### src/rtl/fetch_stage.sv
// -----------------------------------------------------------------------------
// fetch_stage
//
// Instruction fetch stage sitting directly behind the program counter. It keeps
// at most one request outstanding to instruction memory, buffers the returned
// words (tagged with their fetch address) in a small FIFO toward decode, tells
// the PC when it may advance, and discards everything in flight on a flush.
//
// Ports:
//   clk             rising-edge clock
//   rst             asynchronous reset, active low
//   pc              current PC from the program counter
//   flush           branch taken: kill in-flight and buffered fetches
//   pc_stall        1 = PC must hold; 0 = PC advances (one per accepted fetch)
//   imem_req_valid  fetch request valid
//   imem_req_ready  memory accepts the request
//   imem_req_addr   fetch address, stable while the request is pending
//   imem_rsp_valid  response valid, one per accepted request
//   imem_rsp_data   returned instruction word
//   out_valid       instruction available to decode
//   out_ready       decode accepts the head entry
//   out_instr       head instruction (zero while empty)
//   out_pc          PC of the head instruction (zero while empty)
// -----------------------------------------------------------------------------
module fetch_stage #(
  parameter int PC_WIDTH    = 16,
  parameter int INSTR_WIDTH = 32,
  parameter int FIFO_DEPTH  = 2
) (
  input  logic                   clk,
  input  logic                   rst,
  input  logic [PC_WIDTH-1:0]    pc,
  input  logic                   flush,
  output logic                   pc_stall,
  output logic                   imem_req_valid,
  input  logic                   imem_req_ready,
  output logic [PC_WIDTH-1:0]    imem_req_addr,
  input  logic                   imem_rsp_valid,
  input  logic [INSTR_WIDTH-1:0] imem_rsp_data,
  output logic                   out_valid,
  input  logic                   out_ready,
  output logic [INSTR_WIDTH-1:0] out_instr,
  output logic [PC_WIDTH-1:0]    out_pc
);

  localparam int PTR_W = $clog2(FIFO_DEPTH);
  localparam int CNT_W = $clog2(FIFO_DEPTH) + 1;
  localparam logic [CNT_W-1:0] DEPTH_CNT = CNT_W'(FIFO_DEPTH);

  typedef enum logic [1:0] {
    IDLE,     // no request pending
    REQ,      // request presented, waiting for ready
    WAIT,     // request accepted, waiting for the response
    DISCARD   // request accepted before a flush; swallow its response
  } state_t;

  state_t           state, state_next;
  logic             latch_addr;
  logic             push, pop;
  logic [CNT_W-1:0] count, count_next;
  logic [PTR_W-1:0] rd_ptr, wr_ptr;

  logic [INSTR_WIDTH-1:0] instr_mem [FIFO_DEPTH];
  logic [PC_WIDTH-1:0]    pc_mem    [FIFO_DEPTH];

  assign imem_req_valid = (state == REQ);
  assign pc_stall       = !(imem_req_valid && imem_req_ready && !flush);
  assign out_valid      = (count != '0);

  // A flush suppresses both FIFO operations in its cycle; the FIFO is cleared.
  assign push       = (state == WAIT) && imem_rsp_valid && !flush;
  assign pop        = out_valid && out_ready && !flush;
  assign count_next = count + CNT_W'(push) - CNT_W'(pop);

  // NOTE: every output of this block gets a default before the case so that no
  // path leaves a signal unassigned and a latch is inferred.
  always_comb begin
    state_next = state;
    latch_addr = 1'b0;
    case (state)
      IDLE: begin
        if (!flush && (count < DEPTH_CNT)) begin
          state_next = REQ;
          latch_addr = 1'b1;
        end
      end
      REQ: begin
        // Without ready the request is simply withdrawn; with ready it was
        // accepted and its response must still be absorbed.
        if (flush)               state_next = imem_req_ready ? DISCARD : IDLE;
        else if (imem_req_ready) state_next = WAIT;
      end
      WAIT: begin
        if (flush) begin
          state_next = imem_rsp_valid ? IDLE : DISCARD;
        end else if (imem_rsp_valid) begin
          // Room is judged on the occupancy after this cycle's push and pop.
          if (count_next < DEPTH_CNT) begin
            state_next = REQ;
            latch_addr = 1'b1;
          end else begin
            state_next = IDLE;
          end
        end
      end
      DISCARD: begin
        if (imem_rsp_valid) state_next = IDLE;
      end
      default: state_next = IDLE;
    endcase
  end

  // NOTE: sequential state uses non-blocking assignments so every register
  // samples the pre-edge values regardless of statement order.
  always_ff @(posedge clk or negedge rst) begin
    if (!rst) begin
      state         <= IDLE;
      imem_req_addr <= '0;
    end else begin
      state <= state_next;
      if (latch_addr) imem_req_addr <= pc;
    end
  end

  always_ff @(posedge clk or negedge rst) begin
    if (!rst) begin
      count  <= '0;
      rd_ptr <= '0;
      wr_ptr <= '0;
    end else if (flush) begin
      count  <= '0;
      rd_ptr <= '0;
      wr_ptr <= '0;
    end else begin
      count <= count_next;
      // Depth is a power of two, so pointers wrap by plain overflow.
      if (push) wr_ptr <= wr_ptr + PTR_W'(1);
      if (pop)  rd_ptr <= rd_ptr + PTR_W'(1);
    end
  end

  // NOTE: the storage array has no reset; its contents are only observable
  // through the head outputs, which are forced to zero while the FIFO is empty.
  always_ff @(posedge clk) begin
    if (push) begin
      instr_mem[wr_ptr] <= imem_rsp_data;
      pc_mem[wr_ptr]    <= imem_req_addr;
    end
  end

  assign out_instr = out_valid ? instr_mem[rd_ptr] : '0;
  assign out_pc    = out_valid ? pc_mem[rd_ptr]    : '0;

  // The issue rule reserves a slot for every accepted request, so a push can
  // never meet a full FIFO.
  push_not_full: assert property (@(posedge clk) disable iff (!rst)
    push |-> (count != DEPTH_CNT));

endmodule

### config.mk
export PLATFORM = ihp-sg13g2
export DESIGN_NAME = fetch_stage
export DESIGN_NICKNAME = d
export VERILOG_FILES = /design/src/rtl/fetch_stage.sv
export SDC_FILE = /design/constraint.sdc
export NUM_CORES = 1
export LEC_CHECK = 0
export BUFFER_PORTS_ARGS = -buffer_cell sg13g2_buf_2
export CORE_MARGIN = 30
export CORE_UTILIZATION = 45
export DETAILED_ROUTE_END_ITERATION = 10
export GPL_ROUTABILITY_DRIVEN = 0
export PLACE_DENSITY = 0.77
export SETUP_SLACK_MARGIN = 0.2
export SLEW_MARGIN = 20
export SYNTH_ARGS = -nofsm -noshare
export SYNTH_HDL_FRONTEND = slang
export SYNTH_SLANG_ARGS = --single-unit
### constraint.sdc
create_clock -name clk -period 1.2 [get_ports clk]
set_input_delay 0.06 -clock clk [delete_from_list [all_inputs] [get_ports clk]]
set_output_delay 0.06 -clock clk [all_outputs]
set_load 0.01 [all_outputs]
Word-level counts from Yosys, hierarchy flattened
Memory sizes are Yosys's and may differ from the RTL's. Index checks and enable logic that the tools add are counted.

Register bits after elaboration: 22. Bits in writable memories: 96. Bits of input ports: 54. Output and inout bits: 67. Logic and storage cells: 58. Memories kept: 2.

Memory list: instr_mem (depth 2, width 32, read ports 1, clocked after memory_dff 0, wr ports 1, line 63) `logic [INSTR_WIDTH-1:0] instr_mem [FIFO_DEPTH];`; pc_mem (depth 2, width 16, read ports 1, clocked after memory_dff 0, wr ports 1, line 64) `logic [PC_WIDTH-1:0] pc_mem [FIFO_DEPTH];`.

Add/subtract/negate cells: 4. Order comparisons: 2. Equal/unequal tests: 7. Muxes and demuxes: 24. Reductions and logical operators: 14.

Operators by type and width (count): 32-bit two-way mux (1); 2-bit two-way mux (9); 16-bit two-way mux (1); 1-bit two-way mux (11); 2-bit case mux with 4 select lines (1); 1-bit logical AND (7); 2-bit nonzero test (3); 2-bit equality test, second input constant (2); 2-bit less-than comparator, second input constant (2); 2-bit inequality test, second input constant (2); 4-bit AND reduction (1); 3-bit by 2-bit inequality test with 1-bit output, second input constant (1); 3-bit inequality test, second input constant (1); 1-bit adder, second input constant (2); 2-bit by 1-bit adder with 2-bit output (1); 2-bit by 1-bit equality test with 1-bit output, second input constant (1); 1-bit zero test (2); 2-bit zero test (1); 1-bit case mux with 2 select lines (1); 2-bit by 1-bit subtractor with 2-bit output (1).

Logic depth before layout (Yosys ltp)
Gate-level depths: netlist of the first run.

Depth after elaboration: 10. Mapped depth: 7. Gate-level depth less buffers: 4.

Worst setup path before layout of the first run
OpenSTA, ideal clock, no wires.

Path kind: flip-flop to flip-flop. From: reg state[1]. To: mem pc_mem[0][0]. Library setup time: 122 ps. Arrival time: 911 ps. Required time: 1078 ps. Path slack: 167 ps. Cell stages (with the launch flop): 7. Path buffers: 2. Clock period less this slack: 1033 ps. Cell sequence: dfrbpq_1 > nand2b_1 > or2_1 > nor2_2 > buf_8 > buf_8 > mux2_1.

Word-level cells in the longest chain between the ends: 5.

Ends and longest elaborated chain: from (decl) (line 57) `state_t state, state_next;`; from (signal assigned) (line 120) `state <= state_next;`; 2-bit equality test (line 71) `assign push = (state == WAIT) && imem_rsp_valid && !flush;`; 1-bit logical AND (2 in series) (line 71); 1-bit two-way mux (line 145) `if (push) begin`; 1-bit two-way mux (not written as such) (line 147) `pc_mem[wr_ptr] <= imem_req_addr;`; to (decl) (line 64).

Every way passes these cells.

Worst setup path after layout of the first run
From: reg rd_ptr. To: out out_instr[7].

Word-level cells in the longest chain between the ends: 2.

Ends and longest elaborated chain: from (decl) (line 61) `logic [PTR_W-1:0] rd_ptr, wr_ptr;`; from (signal assigned) (line 138) `if (pop) rd_ptr <= rd_ptr + PTR_W'(1);`; memory read 2 x 32 bit; 32-bit two-way mux (line 151) `assign out_instr = out_valid ? instr_mem[rd_ptr] : '0;`; to (decl) (line 42) `output logic [INSTR_WIDTH-1:0] out_instr,`.

Every way passes these cells.

==> flow_summary.yaml, run 1 <==
clock_network:
  cts_buffers: 49
  clock_latency_ns: 0.36
  cts_max_path_buffers: 3
  tritoncts: "done"
  clkTransAtPathRegs_ns: 0.02
  cts_root_buf: "buf_8"
  clock_sinks: 118
  cts_htree_levels: 5
placement:
  hpwl_um: 15360
  port_buffers: 120
timing:
  holdWs_ns: 0.09728
  fmax_mhz: 853.1
  max_slew_margin: 0.8891
  fin_skew_ns: 0.004563
  worst_pin_slew_ns: 0.2780
  fin_crit_ns: 1.172
  setup_viol_count_final: 0
  rsz0062_at_grt: "true"
  finalHoldViolCount: 0
  drv_fanout: 1
  tns_ns: 0
  slew_violations: 0
  fin_crit_sh: 0.9768
critical_path:
  reg2regPathDepth: 9
  cp_data_required_time_ns: 1.14
  rr_startpoint: "state[0]"
  worstPathMaxFanout: 8
  endpoint_kind: "output pin"
  path_class: "flop to output pin"
  reg2reg_to: "count[1]"
  startpoint_type: "flop"
  cp.arrival_ns: 1.11
  r2r_slack_ns: 0.08
route:
  ant_nets: 0
  drt-total-wl_um: 23740
  drt_iter0_drc: 220
  dr.pass1.iters: 4
  drt-metal2-wl_um: 13330
  route.vias.total: 4395
  wl_metal4_um: 430
  via_per_inst: 5.257
  wire_per_inst_um: 28.39
  drc: 0
  dr_wl_metal3_um: 9972
floorplanning:
  n_tap_cell: 0
  fp-row-count: 38
  die_x_um: 207.5
  start_util: 0.4639
  pin_count: 121
  die-area_um2: 43050
  core_region_area_um2: 21100
  die_y_um: 207.5
logic_synthesis:
  synth_seq_area_share: 0.5907
  synth_flop_cell: "dfrbpq_1"
  synth.avg_cell_area_um2: 21.94
  ys_warn_count: 1
  synth_cell_types: 26
  syn_inst: 446
  ys_ff_latch: 118
  netlist_area_um2: 9787
pwr:
  p_leak_nw: 510.4
  vdd.ir_drop.worst_mv: 21.26
  powerDensity_nw_per_um2: 1040
  p_total_mw: 16.65
outcome:
  outcome: "finished with violations"
  violations: "max-fanout violations"
global_routing:
  grt_max_degree: 17
  grt_pass1_vias: 4821
  grt_pass1_wl_um: 34240
  antenna_found_initial: 0
  track_usage: 0.07064
  grt-ovfl-total: 0
cells_and_area:
  utilization: 0.7589
  nets: 882
  antenna_cells: 0
  final_common_cell: "buf_2"
  layout-drive-gt1-share: 0.3325
  area_growth_pct: 63.59
  final_cell_mix: "121 x buf_2, 113 x dfrbpq_1, 112 x mux2_1"
run:
  max_cap_viol_count: 0
min_path:
  min_path_type: "input pin to async pin"
## routing by layer
layer | global-route usage | part of all wire | up-vias
Metal1 | - | - | 2301
Metal2 | 0.1756 | 0.56 | 2024
Metal5 | 0 | 0 | -
Metal3 | 0.1128 | 0.42 | 70
Metal4 | 0.0007194 | 0.018 | 0
## repair_timing
action / CTS / global route
resized for setup: 110 / 69
endpoints found under the setup margin: 152 / 158
pin swaps: 28 / 17
endpoints found under the hold margin: 86 / 0
setup buffers: 26 / 13
hold buffers: 53 / 0
## worst max path at each step
stage / end / depth (start not counted) / slack (ns) / start
floorplan: pc_mem[0][0] / 6 / 0.19 / state[0]
global placement: pc_mem[0][12] / 6 / 0.07 / state[0]
detailed placement: instr_mem[0][10] / 6 / 0.03 / state[0]
CTS: out_instr[21] / 6 / 0.05 / rd_ptr
global route: out_instr[7] / 6 / -0.06 / rd_ptr
finish: out_instr[7] / 6 / 0.03 / rd_ptr
## sequential cells by signal (all words and copies together) (netlist names)
register       flops
instr_mem         64
pc_mem            32
imem_req_addr     16
count              2
state              2
rd_ptr             1
wr_ptr             1
## worst max-delay path, cell delays in order, from the launching register on
cell,delay (ns)
dfrbpq_2,0.19
buf_8,0.09
buf_1,0.09
buf_8,0.09
nand2b_1,0.09
a21oi_1,0.09
buf_2,0.11
## kinds of logic (layout without fill, tap and decap cells)
kind of cell	count (synthesis)	after routing	synth area share
buffers and inverters	36	331	0.03930
other	1	96	0.0007416
DFF	118	118	0.5907
xor gates and xnor gates	5	5	0.007416
muxes	112	112	0.2076
AOI/OAI and AO/OA	57	57	0.05376
and+or+nand+nor	117	117	0.1005
## cell type report
| cell class | instances | area [µm²] |
|---|---|---|
| clock buffer | 49 | 1504 |
| sequential | 118 | 5790 |
| clock inverter | 10 | 54.43 |
| inverter | 6 | 45.36 |
| fill | 768 | 5088 |
| timing repair buffer | 266 | 4121 |
| multi-input combinational | 291 | 3799 |
| tie | 96 | 696.7 |
## synth_stat cells, types with 2 or more instances
cell	number	area, µm²
dfrbpq_1	118	5781
nand2b_1	49	444.5
o21ai_1	2	18.14
buf_2	5	45.36
nor2b_1	2	18.14
a21oi_1	52	471.7
a22oi_1	2	21.70
inv_1	6	32.66
buf_8	5	117.9
xnor2_1	5	72.58
nor2_1	8	58.06
nor2_2	2	21.77
nand2_1	48	348.4
mux2_1	112	2032
buf_1	14	101.6
buf_4	6	87.09
## power breakdown
part / switching (mW) / total [mW] / internal [mW]
Sequential: 0.674 / 8.20 / 7.52
Clock: 1.60 / 5.57 / 3.97
Combinational: 1.04 / 2.88 / 1.84
Total: 3.32 / 16.6 / 13.3
## stage by stage
stage	std cells	setup slack, ns	area (µm²)
after floorplan	541	0.1878	10530
after global placement	685	0.07472	11750
after detailed placement	685	0.03282	11750
after CTS	823	0.04808	15250
after global routing	836	-0.05728	16010
final	836	0.02779	16010
Note: power is estimated with default switching activity, not from simulation.
==> run 2: changes to the inputs <==
- ABC_CLOCK_PERIOD_IN_PS: not set -> 1200
- CELL_PAD_IN_SITES_DETAIL_PLACEMENT: not set -> 0
- CELL_PAD_IN_SITES_GLOBAL_PLACEMENT: not set -> 1
- PLACE_DENSITY: 0.77 -> 0.89
- RECOVER_POWER: not set -> 100
==> flow_summary.yaml, run 2 (synthesis gave the netlist of run 1 again) <==
clock_network:
  clkTransAtPathRegs_ns: 0.02
  cts_buffers: 49
  clock_sinks: 118
  cts_htree_levels: 5
  clock_latency_ns: 0.36
  tritoncts: "done"
  cts_root_buf: "buf_8"
  cts_max_path_buffers: 3
route:
  route.vias.total: 4322
  drt-total-wl_um: 23030
  wire_per_inst_um: 27.81
  dr.pass1.iters: 4
  via_per_inst: 5.220
  drc: 0
  ant_nets: 0
  drt_iter0_drc: 162
critical_path:
  path_class: "flop to output pin"
  startpoint: "rd_ptr"
  worstPathMaxFanout: 6
  cp_cell_sequence: "buf_8 -> buf_8 -> nand2b_1 -> a21oi_2 -> buf_1"
  r2r_slack_ns: 0.05
  cp.arrival_ns: 1.11
  startpoint_type: "flop"
  critPathTopFamily: "buffers and inverters"
  endpoint_kind: "output pin"
  rr_startpoint: "count[0]"
  cp_common_cell: "buf_8"
  cpMaxStageDelayCell: "dfrbpq_2"
  cp_slowest_stage_delay_ns: 0.22
  path_buf_inv: 3
  cp_data_required_time_ns: 1.14
outcome:
  outcome: "finished with violations"
  violations: "max-fanout violations"
global_routing:
  grt-ovfl-total: 0
  use_metal3: 0.09969
  grt_pass1_wl_um: 33020
  antenna_found_initial: 0
  grt_use_metal4: 0.001542
  metal2_usage: 0.1811
  grt_max_degree: 17
  grt_pass1_vias: 4625
  track_usage: 0.06835
  busiest_layer: "Metal2"
cells_and_area:
  antenna_cells: 0
  final_cell_mix: "113 x dfrbpq_1, 112 x mux2_1, 96 x tiehi"
  final_common_cell: "dfrbpq_1"
  utilization: 0.7109
  top_regs: "instr_mem (64), pc_mem (32), imem_req_addr (16)"
  area_growth_pct: 53.24
  nets: 873
  largest_reg_flops: 64
  layout-drive-gt1-share: 0.2488
  regMostFlops: "instr_mem"
timing:
  finalHoldViolCount: 0
  post-route-worst-setup-slack_ns: 0.02733
  drv_fanout: 1
  worst_pin_slew_ns: 0.2259
  fin_crit_ns: 1.173
  max_slew_margin: 0.9099
  setup_viol_count_final: 0
  fin_crit_sh: 0.9772
  rsz0062_at_grt: "true"
  fin_skew_ns: 0.006706
  fmax_mhz: 852.8
  slew_violations: 0
pwr:
  p_total_mw: 16.26
  p_leak_nw: 528.7
  vdd.ir_drop.worst_mv: 16.97
  powerDensity_nw_per_um2: 1084
floorplanning:
  start_util: 0.4639
  core_region_area_um2: 21100
  die_x_um: 207.5
  pin_count: 121
  fp-row-count: 38
  die-area_um2: 43050
  die_y_um: 207.5
  n_tap_cell: 0
run:
  max_cap_viol_count: 0
min_path:
  min_path_type: "input pin to flop"
  hold_path_startpoint: "flush"
placement:
  hpwl_um: 15500
  port_buffers: 120
  preCtsSetupSlack_ns: 0.04612
-- run 2: cell count changes in the layout (fill, tap and decap cells not counted), moves of 3 or more --
cell     before  now
buf_1        29   87
buf_2       121   76
buf_16       38   18
buf_8        72   65
buf_4         2    7
a21oi_1      23   26
a21oi_2      29   26
nand2_1      47   44
nand2_2       2    5
-- run 2: final cells by class --
class | count | area [µm²]
Fill cell | 898 | 6100
Sequential cell | 118 | 5790
Multi-Input combinational cell | 291 | 3770
Timing Repair Buffer | 257 | 3143
Clock buffer | 50 | 1511
Tie cell | 96 | 696.7
Clock inverter | 10 | 54.43
Inverter | 6 | 32.66
-- run 2: worst min-delay path: stages --
cell and delay, ns:
buf_2 0.06, nand2b_2 0.09, o21ai_1 0.07, a21oi_1 0.09, nor4_1 0.04
-- run 2: path summary, 6_finish.rpt --
check                                          to  cells after the start
worst max-delay path                out_instr[21]                      5
worst min-delay path                     count[1]                      5
worst max register to register   imem_req_addr[7]                      7
worst min register to register   instr_mem[1][16]                      1
max in group asynchronous       imem_req_addr[11]                      3
min in group asynchronous                count[1]                      2
-- run 2: routing by layer --
layer	routed length [µm]	vias up
Metal3	8836	85
Metal1	-	2299
Metal5	3	-
Metal4	406	2
Metal2	13780	1936
-- run 2: metrics by stage --
step / TNS, ns / hold WS (ns) / instance area [µm²] / std cells
3_3_place_gp: 0 / 0.2522 / 11710 / 687
5_1_grt: -0.05729 / 0.1093 / 15000 / 828
3_5_place_dp: 0 / 0.2560 / 11710 / 687
2_1_floorplan: 0 / 0.1570 / 10530 / 541
4_1_cts: 0 / 0.05474 / 14930 / 820
6_report: 0 / 0.08257 / 15000 / 828
-- run 2: where the power goes --
part / switching [mW] / internal [mW]
registers: 0.682 / 7.53
clock network: 1.56 / 3.98
logic: 0.979 / 1.53
total: 3.22 / 13.0
-- run 2: timing repair --
action,in CTS,in global routing
setup endpoints to repair,150,162
endpoints found under the hold margin,89,0
pin swaps,30,13
gates resized for setup,107,55
hold buffers,54,0
setup buffers,19,8
